File: src/rtl/io_arb_pkg.sv
// Shared definitions for the two-master I/O bus arbiter.
// Bus widths, master count and FSM state encoding.
package io_arb_pkg;

    localparam int IO_ADDR_W   = 4;
    localparam int IO_DATA_W   = 8;
    localparam int NUM_MASTERS = 2;
    localparam int WAIT_W      = 3;

    typedef enum logic [1:0] {
        ST_IDLE   = 2'd0,
        ST_ACCESS = 2'd1,
        ST_DONE   = 2'd2
    } arb_state_e;

endpackage

File: src/rtl/io_rr_picker.sv
// Round-robin winner select for two masters.
// Purely combinational; the caller holds the last-grant state.
module io_rr_picker
    import io_arb_pkg::*;
(
    input  logic [NUM_MASTERS-1:0] req_i,
    input  logic                   last_i,
    output logic                   any_o,
    output logic                   win_o
);

    always_comb begin
        any_o = |req_i;
        win_o = 1'b0;
        unique case (req_i)
            2'b01:   win_o = 1'b0;
            2'b10:   win_o = 1'b1;
            2'b11:   win_o = ~last_i;
            default: win_o = 1'b0;
        endcase
    end

endmodule

File: src/rtl/io_bus_arbiter.sv
// Two-master arbiter in front of a single I/O port bus.
// One transaction at a time: IDLE -> ACCESS (WAIT_CYCLES+1) -> DONE.
module io_bus_arbiter
    import io_arb_pkg::*;
#(
    parameter int unsigned WAIT_CYCLES = 1
) (
    input  logic                 clk,
    input  logic                 reset,
    input  logic                 m0_req,
    input  logic                 m1_req,
    input  logic                 m0_we,
    input  logic                 m1_we,
    input  logic [IO_ADDR_W-1:0] m0_addr,
    input  logic [IO_ADDR_W-1:0] m1_addr,
    input  logic [IO_DATA_W-1:0] m0_wdata,
    input  logic [IO_DATA_W-1:0] m1_wdata,
    output logic                 m0_gnt,
    output logic                 m1_gnt,
    output logic                 m0_done,
    output logic                 m1_done,
    output logic [IO_DATA_W-1:0] rdata,
    output logic [IO_ADDR_W-1:0] io_addr,
    output logic [IO_DATA_W-1:0] io_wdata,
    input  logic [IO_DATA_W-1:0] io_rdata,
    output logic                 io_oe,
    output logic                 io_we
);

    localparam logic [WAIT_W-1:0] WAIT_LD = WAIT_W'(WAIT_CYCLES);

    arb_state_e           state_q, state_d;
    logic [WAIT_W-1:0]    cnt_q, cnt_d;
    logic                 owner_q, owner_d;
    logic                 we_q, we_d;
    logic [IO_ADDR_W-1:0] addr_q, addr_d;
    logic [IO_DATA_W-1:0] wdata_q, wdata_d;
    logic [IO_DATA_W-1:0] rdata_q, rdata_d;
    logic                 any_req;
    logic                 win;
    logic                 last_acc;

    io_rr_picker u_pick (
        .req_i  ({m1_req, m0_req}),
        .last_i (owner_q),
        .any_o  (any_req),
        .win_o  (win)
    );

    assign last_acc = (state_q == ST_ACCESS) && (cnt_q == '0);

    always_comb begin
        state_d = state_q;
        cnt_d   = cnt_q;
        owner_d = owner_q;
        we_d    = we_q;
        addr_d  = addr_q;
        wdata_d = wdata_q;
        rdata_d = rdata_q;
        unique case (state_q)
            ST_IDLE: begin
                if (any_req) begin
                    state_d = ST_ACCESS;
                    cnt_d   = WAIT_LD;
                    owner_d = win;
                    we_d    = win ? m1_we    : m0_we;
                    addr_d  = win ? m1_addr  : m0_addr;
                    wdata_d = win ? m1_wdata : m0_wdata;
                end
            end
            ST_ACCESS: begin
                if (cnt_q == '0) begin
                    state_d = ST_DONE;
                    if (!we_q) rdata_d = io_rdata;
                end else begin
                    cnt_d = cnt_q - 1'b1;
                end
            end
            ST_DONE: state_d = ST_IDLE;
            default: state_d = ST_IDLE;
        endcase
    end

    // owner_q doubles as last-grant; reset to master 1 so master 0 wins the first tie
    always_ff @(posedge clk) begin
        if (reset) begin
            state_q <= ST_IDLE;
            cnt_q   <= '0;
            owner_q <= 1'b1;
            we_q    <= 1'b0;
            addr_q  <= '0;
            wdata_q <= '0;
            rdata_q <= '0;
        end else begin
            state_q <= state_d;
            cnt_q   <= cnt_d;
            owner_q <= owner_d;
            we_q    <= we_d;
            addr_q  <= addr_d;
            wdata_q <= wdata_d;
            rdata_q <= rdata_d;
        end
    end

    always_comb begin
        m0_gnt   = (state_q != ST_IDLE) && !owner_q;
        m1_gnt   = (state_q != ST_IDLE) &&  owner_q;
        m0_done  = (state_q == ST_DONE) && !owner_q;
        m1_done  = (state_q == ST_DONE) &&  owner_q;
        io_oe    = (state_q == ST_ACCESS) && !we_q;
        io_we    = last_acc && we_q;
        io_addr  = (state_q == ST_ACCESS) ? addr_q  : '0;
        io_wdata = (state_q == ST_ACCESS) ? wdata_q : '0;
        rdata    = rdata_q;
    end

endmodule
File: config.mk
export PLATFORM = asap7
export DESIGN_NAME = io_bus_arbiter
export DESIGN_NICKNAME = d
export VERILOG_FILES = /design/src/rtl/io_arb_pkg.sv /design/src/rtl/io_rr_picker.sv /design/src/rtl/io_bus_arbiter.sv
export SDC_FILE = /design/constraint.sdc
export NUM_CORES = 1
export LEC_CHECK = 0
export BUFFER_PORTS_ARGS = -buffer_cell BUFx2_ASAP7_75t_R
export CORE_MARGIN = 1
export CORE_UTILIZATION = 45
export CORNER = BC
export CTS_CLUSTER_SIZE = 28
export DETAILED_ROUTE_END_ITERATION = 8
export PLACE_DENSITY = 0.78
export SETUP_SLACK_MARGIN = 2.0
export SLEW_MARGIN = 30
export SYNTH_ARGS = -nofsm -noshare
export SYNTH_HDL_FRONTEND = slang
export SYNTH_SLANG_ARGS = --single-unit
File: constraint.sdc
# times in ps, capacitances in fF
create_clock -name clk -period 150 [get_ports clk]
set_input_delay 22.5 -clock clk [delete_from_list [all_inputs] [get_ports clk]]
set_output_delay 22.5 -clock clk [all_outputs]
set_load 2 [all_outputs]
==> out/metrics.cfg, run 1 <==
[synthesis]
synthDistinctLibCells=22
synth_area_leaders=DFFHQNx1 (38%), OA211x2 (13%), NAND2x1 (9.8%)
ys_seq_area_share_pct=38.22
synthCells=166
synth_fp_nets=204
yosysTopAreaCell=DFFHQNx1
synth_area_um2=20.60
avgSynthCellArea_um2=0.1241
synth.top_cell.area_share_pct=38.22
synth-seq-cells=27
yosysWarnings=1

[placed_design]
dp_hpwl_um=331.9
gp_congestion=0.4945
post-place-ws_ps=2.754
placed_cells=284
port_buffers=63

[cts]
cts.htree.levels=1
path_clk_slew_ps=33
cts_tree=done
cts_buffers=3
clkLatencyLatePin_ps=37
cts_buffer_depth=2
cts_sinks=27
cts-root-buf=BUFx2

[layout]
drive_gt1_share_pct=61.51
num_antenna_cells=0
final_util_pct=68.51
layout.cells.non_filler=300
final_common_cell=BUFx2
syn_to_final_growth_pct=44.30
layout.nets=291
mostFrequentLayoutCells=BUFx2 (53), BUFx3 (32), DFFHQNx1 (27)

[sta]
layout_setup_ws_ps=-33.84
worst_pin_slew_ps=37.53
fmax_mhz=5439
slew_viol_final=0
hold_viol=0
slew_headroom_pct=88.27
fin_crit_sh_pct=122.6
fin_crit_ps=183.8
finalSetupViolations=43
grt_setup_unrepaired=yes
finalClockSkew_ps=3.095
holdWs_ps=1.691

[power]
seqPwrFrac_pct=45.0
p_leak_nw=19.94
clkPwrFrac_pct=15.3
sw_frac_of_total_pct=30.96
comb_power_share_pct=39.7
power.density_mw_per_mm2=25700
internal_power_w=0.0005275
p_sw_w=0.0002365
vdd_drop_max_uv=5669

[grt]
grt_pass1_wl_um=721
grt_usage_pct=7.228
grt_pass1_vias=1672
grt_max_degree=17
grt-ovfl-total=0

[critical_path]
crit_path_start_kind=register
cp_top_family=buffers and inverters
cp_slowest_cell=DFFHQNx1
crit_arrival_ps=161
critical_path_required_ps=128
crit_chain=INVx2, BUFx6f, NAND2x2, BUFx6f, NOR2x1, BUFx3
critical_path_class=reg2out
crit_buf_inv=4
cpPeakStageDelay_ps=46
cp_max_fo=5
worstSetupEndpointType=primary output
crit_path_frequent_cell=BUFx6f

[drt]
via_count=1692
wire_per_inst_um=1.463
route.m3.wl_um=204
dr_wl_m4_um=54
vias_per_cell=5.640
wl_um=439
postRouteAntennaNets=0
drtPass1Iterations=3
drc_errors=0
wl_m2_um=159
drt_iter0_drc=51

[run]
drv_cap=0

[run_status]
violations=negative setup slack
status=finished, violations left

[floorplanning]
die-area_um2=76.84
coreArea_um2=43.39
initial_core_util_pct=47.48
die_w_um=8.766
rows=24
pin_count=64
die_y_um=8.766

[worst_hold_path]
worstHoldPathType=in2reg

==> cells in the mapped netlist <==
cell	number
DFFHQNx1	27
NAND2x1	23
OA211x2	23
AND2x2	17
NOR2x1	16
AO21x1	14
INVx1	14
BUFx2	5
OA21x2	5
AND3x1	4
BUFx3	3
AND4x2	2
BUFx6f	2
INVx2	2
OR3x1	2
AOI211x1	1
AOI21x1	1
BUFx12f	1
NAND2x2	1
OAI21x1	1
OR2x2	1
OR4x1	1
==> layer usage <==
layer / part of all wire (%) / track usage (%)
M7: 0 / 0
M6: 0 / 0
M5: 4.6 / 2.413
M4: 12 / 3.539
M3: 46 / 13.77
M2: 36 / 15.59
==> sequential cells by signal, indices dropped and copies added, names as in the netlist <==
register  count
cnt_q         3
addr_q        4
rdata         8
wdata_q       8
owner_q       1
state_q       2
we_q          1
==> power by group through the flow <==
stage          registers (W)  logic [W]  clock network, W
2_1_floorplan       0.000354   0.000190                 0
3_3_place_gp        0.000353   0.000257                 0
3_5_place_dp        0.000353   0.000258                 0
4_1_cts             0.000342   0.000289          0.000118
5_1_grt             0.000346   0.000316          0.000124
6_report            0.000344   0.000303          0.000117
==> area by class of cell <==
class	instances	area, um^2
Multi-Input combinational cell	112	11.30
Inverter	16	0.7436
Timing Repair Buffer	93	8.121
Tap cell	48	1.400
Sequential cell	27	7.873
Clock buffer	4	0.2916
Fill cell	227	13.66
==> cells by family after synthesis <==
group | synth area share, %
buffers and inverters | 9.271
AOI/OAI and AO/OA | 23.43
DFF | 38.22
and+or+nand+nor | 29.09
==> final timing paths <==
kind | start | endpoint | slack (ps) | cells past startpoint
worst max-delay path | state_q[0] | io_wdata[4] | -34 | 6
worst min-delay path | io_rdata[0] | rdata[0] | 2 | 2
worst max register to register | state_q[1] | wdata_q[4] | -22 | 7
worst min register to register | rdata[3] | rdata[3] | 58 | 2
==> through the flow <==
step,power (W),area (um^2),TNS [ps]
detailed placement,0.0006113,27.24,0
global placement,0.0006098,27.24,0
CTS,0.0007490,29.01,-740.0
floorplan,0.0005437,20.81,-60.22
finish,0.0007641,29.73,-885.3
global route,0.0007869,29.73,-1061
==> what timing repair did <==
| item | in CTS | in global routing |
|---|---|---|
| endpoints found under the hold margin | 2 | 1 |
| setup buffers | 7 | 0 |
| hold buffers | 1 | 1 |
| gates resized for setup | 28 | 13 |
| endpoints found under the setup margin | 18 | 44 |
| gates cloned | 1 | 2 |
| pin swaps | 2 | 1 |
(Power assumes the default switching activity.)
==> run 2, diff against run 1 <==
--- a/config.mk
+++ b/config.mk
@@ -6,12 +6,13 @@
 export NUM_CORES = 1
 export LEC_CHECK = 0
 export BUFFER_PORTS_ARGS = -buffer_cell BUFx2_ASAP7_75t_R
+export CAP_MARGIN = 20
 export CORE_MARGIN = 1
 export CORE_UTILIZATION = 45
 export CORNER = BC
 export CTS_CLUSTER_SIZE = 28
 export DETAILED_ROUTE_END_ITERATION = 8
-export PLACE_DENSITY = 0.78
+export PLACE_DENSITY = 0.84
 export SETUP_SLACK_MARGIN = 2.0
 export SLEW_MARGIN = 30
 export SYNTH_ARGS = -nofsm -noshare
==> run 2 against run 1 <==
The run still ends with negative setup slack unresolved. Critical path depth is 1 lower. Die area stayed put. Wire length up 3.9%. Sequential share of layout area decreased by 0.30 points. Non-clock buffer count increased by 2. Hold slack improved by 0.98 ps. Count of clock-buffer cells in the layout unchanged. Sequential power hardly changed. Via count grew 2.5%. Combinational power rose by 5%. Clock power about the same.
==> out/metrics.cfg, run 2 (synthesized netlist as in run 1, its figures left out) <==
[critical_path]
critical_path_required_ps=128
crit_path_start_kind=register
r2r-start=state_q[1]
critical_path_class=reg2out
worstSetupEndpointType=primary output
cp_max_fo=4
critPathLaunch=state_q[0]
crit_arrival_ps=159

[placed_design]
gp_congestion=0.4968
dp_hpwl_um=335.2
port_buffers=63
placed_cells=284

[cts]
cts_tree=done
cts_buffer_depth=2
cts-root-buf=BUFx2
cts.htree.levels=1
cts_sinks=27
path_clk_slew_ps=32
cts_buffers=3
clkLatencyLatePin_ps=37

[drt]
via_count=1735
wl_um=456
vias_per_cell=5.745
wire_per_inst_um=1.510
postRouteAntennaNets=0
drc_errors=0
drt_iter0_drc=23
drtPass1Iterations=3

[layout]
drive_gt1_share_pct=61.42
syn_to_final_growth_pct=45.93
final_common_cell=BUFx2
layout.nets=293
layout.cells.non_filler=302
num_antenna_cells=0
seqCellArea_um2=7.873
mostFrequentLayoutCells=BUFx2 (50), BUFx3 (34), DFFHQNx1 (27)
multi_input_area_um2=11.24
fill_cells=227

[run]
drv_cap=0

[sta]
fin_crit_ps=181.4
slew_headroom_pct=87.79
slew_viol_final=0
finalSetupViolations=44
hold_viol=0
grt_setup_unrepaired=yes
worst_pin_slew_ps=39.06
fin_crit_sh_pct=120.9
finalClockSkew_ps=2.515
fmax_mhz=5512
layout_setup_ws_ps=-31.42

[grt]
grt_pass1_vias=1717
grt-ovfl-total=0
grt_max_degree=24
grt_pass1_wl_um=714
grt_usage_pct=7.119

[floorplanning]
pin_count=64
initial_core_util_pct=47.48
die_y_um=8.766
die_w_um=8.766
die-area_um2=76.84
rows=24
coreArea_um2=43.39

[worst_hold_path]
min_from=io_rdata[3]
worstHoldPathType=in2reg

[power]
vdd_drop_max_uv=6153
power_w=0.0007764
power.density_mw_per_mm2=25820
p_leak_nw=20.41

[run_status]
violations=negative setup slack
status=finished, violations left

run 2: metal layers:
metal	vias up	track usage, %	part of all wire [%]	routed length [um]
M1	727	-	-	-
M2	871	14.43	35	159
M3	114	13.77	47	214
M4	23	4.397	14	66
M5	0	2.189	3.5	16
M6	0	0	0	0
M7	-	0	0	0
run 2: final cells by class:
class                           count  area share, %
Clock buffer                        4         0.9699
Sequential cell                    27          26.19
Inverter                           16          2.473
Timing Repair Buffer               95          28.32
Tap cell                           48          4.656
Multi-Input combinational cell    112          37.39
run 2: through the flow:
step	hold slack (ps)	cell area, um^2	worst slack [ps]	TNS, ps	util [%]
6_report	2.675	30.06	-31.42	-888.7	69.29
5_1_grt	1.169	30.06	-37.27	-1089	69.29
4_1_cts	1.745	28.90	-32.07	-741.9	66.60
3_5_place_dp	36.14	27.35	1.866	0	63.04
3_3_place_gp	35.91	27.35	3.253	0	63.04
2_1_floorplan	17.23	20.81	-8.465	-60.22	-
run 2: power by group:
part           total (W)  leakage [nW]  internal (W)  switching [W]
registers       0.000344          4.34      0.000317      0.0000270
logic           0.000317          15.9      0.000185       0.000131
clock network   0.000116         0.174     0.0000360      0.0000797
total           0.000776          20.4      0.000538       0.000238
run 2: final timing paths:
path                              endpoint  slack, ps  cells past startpoint
worst max register to register  wdata_q[4]        -22                      7
worst min-delay path              rdata[3]          3                      2
worst min register to register    rdata[1]         58                      2
worst max-delay path                 io_we        -31                      5
run 2: repair_timing:
| action | in CTS | in global routing |
|---|---|---|
| gates cloned | 0 | 3 |
| endpoints found under the setup margin | 18 | 44 |
| resized for setup | 24 | 19 |
| endpoints found under the hold margin | 2 | 0 |
| setup buffers | 7 | 3 |
| pin swaps | 2 | 2 |
| hold buffers | 1 | 0 |
run 2: critical path, stage by stage (launching register included):
cell and delay (ps):
DFFHQNx1 45, INVx2 10, BUFx6f 15, AND2x4 14, AND4x2 24, BUFx3 14
==> run 3, diff against run 2 <==
--- a/config.mk
+++ b/config.mk
@@ -12,7 +12,7 @@
 export CORNER = BC
 export CTS_CLUSTER_SIZE = 28
 export DETAILED_ROUTE_END_ITERATION = 8
-export PLACE_DENSITY = 0.84
+export PLACE_DENSITY_LB_ADDON = 0.08
 export SETUP_SLACK_MARGIN = 2.0
 export SLEW_MARGIN = 30
 export SYNTH_ARGS = -nofsm -noshare
==> run 3 against run 2 <==
The flow still finishes with violations (negative setup slack). Core utilization increased by 2.8 points. Via count increased by 6.1%. Cell count rose by 3.3%. Combinational power grew 4%. Total power increased by 13%. Clock skew is 0.32 ps higher. Worst setup slack worse by 5.1 ps. Wire length increased by 9.2%. Critical path type unchanged. Largest power group unchanged.
==> out/metrics.cfg, run 3 (synthesized netlist as in run 1, its figures left out) <==
[sta]
slew_viol_final=0
grt_setup_unrepaired=yes
worst_pin_slew_ps=38.33
fmax_mhz=5362
fin_crit_sh_pct=124.3
fin_setup_tns_ps=-1089
fin_crit_ps=186.5
finalSetupViolations=44
layout_setup_ws_ps=-36.51
finalClockSkew_ps=2.836
slew_headroom_pct=88.02
hold_viol=0

[layout]
syn_to_final_growth_pct=51.87
final_cell_area_um2=31.29
final_util_pct=72.11
mostFrequentLayoutCells=BUFx2 (56), BUFx3 (38), DFFHQNx1 (27)
final_common_cell=BUFx2
drive_gt1_share_pct=63.26
layout.nets=303
num_antenna_cells=0

[worst_hold_path]
min_delay_path_depth=2
worstHoldPathType=in2reg

[placed_design]
port_buffers=63
gp_congestion=0.5176
dp_hpwl_um=341.6
dpl-instance-area_um2=27.09

[cts]
cts_buffer_depth=2
cts_tree=done
path_clk_slew_ps=36
cts.htree.levels=1
cts-root-buf=BUFx2
clkLatencyLatePin_ps=38
cts_sinks=27
cts_buffers=3

[grt]
grt_max_degree=22
grt_pass1_wl_um=758
grt-ovfl-total=0
grt_usage_pct=7.569
grtUsagem2_pct=16.18
grt_pass1_vias=1718
m4_usage_pct=2.788
m3_usage_pct=14.51
busiest_layer=M2

[power]
vdd_drop_max_uv=7618
p_leak_nw=21.38
power.density_mw_per_mm2=28160

[drt]
drc_errors=0
via_count=1841
dr_wl_m4_um=49
wl_m2_um=186
vias_per_cell=5.901
drtPass1Iterations=2
drt_iter0_drc=22
wl_um=498
postRouteAntennaNets=0
route.m3.wl_um=233
wire_per_inst_um=1.596

[floorplanning]
die_w_um=8.766
rows=24
die_y_um=8.766
initial_core_util_pct=47.48
pin_count=64
die-area_um2=76.84
coreArea_um2=43.39

[run_status]
status=finished, violations left
violations=negative setup slack

[critical_path]
cp_max_fo=6
crit_path_start_kind=register
critical_path_required_ps=128
crit_buf_inv=4
crit_arrival_ps=164
r2r_cells=7
crit_chain=INVx2, BUFx6f, NAND2x2, BUFx6f, NOR2x2, BUFx3
path_depth=6
rrSetupSlack_ps=-34
cp_top_family=buffers and inverters
cpPeakStageDelay_ps=47
cp_slowest_cell=DFFHQNx1
crit_path_frequent_cell=BUFx6f
critical_path_class=reg2out
worstSetupEndpointType=primary output

[run]
drv_cap=0

## run 3: final timing paths
check / start / endpoint
max reg2reg: state_q[1] / cnt_q[0]
min: io_rdata[0] / rdata[0]
min reg2reg: rdata[2] / rdata[2]
max: state_q[0] / io_wdata[2]
## run 3: repair_timing
| item | 4_1_cts | 5_1_grt |
|---|---|---|
| setup buffers | 7 | 7 |
| hold buffers | 1 | 6 |
| cloned | 1 | 5 |
| gates resized for setup | 31 | 18 |
| pin swaps | 6 | 4 |
| hold endpoints to repair | 2 | 6 |
| endpoints found under the setup margin | 26 | 42 |
## run 3: power by group
group          switching, W  internal, W  total (W)
Combinational      0.000138     0.000193   0.000331
Sequential        0.0000273     0.000317   0.000345
Clock             0.0000892     0.000117   0.000206
## run 3: area by class of cell
cell class                      count  area, um^2
Fill cell                         241       12.10
Multi-Input combinational cell    112       11.30
Timing Repair Buffer              105       9.317
Sequential cell                    27       7.873
Tap cell                           48       1.400
Inverter                           16      0.7436
Clock buffer                        4      0.6561
## run 3: per-layer routing
| layer | up-vias | share of wire (%) |
|---|---|---|
| M1 | 747 | - |
| M3 | 112 | 47 |
| M7 | - | 0 |
| M4 | 35 | 9.8 |
| M5 | 0 | 5.8 |
| M2 | 947 | 37 |
| M6 | 0 | 0 |
## run 3: metrics by stage
stage | hold WS [ps] | std cells | worst slack (ps) | total power (W)
floorplan | 17.23 | 166 | -8.465 | 0.0005437
global placement | 36.42 | 283 | 3.285 | 0.0006039
detailed placement | 36.48 | 283 | 0.7927 | 0.0006077
CTS | 0.4614 | 295 | -33.76 | 0.0008366
global route | 0.3679 | 312 | -40.69 | 0.0009032
finish | 1.457 | 312 | -36.51 | 0.0008811
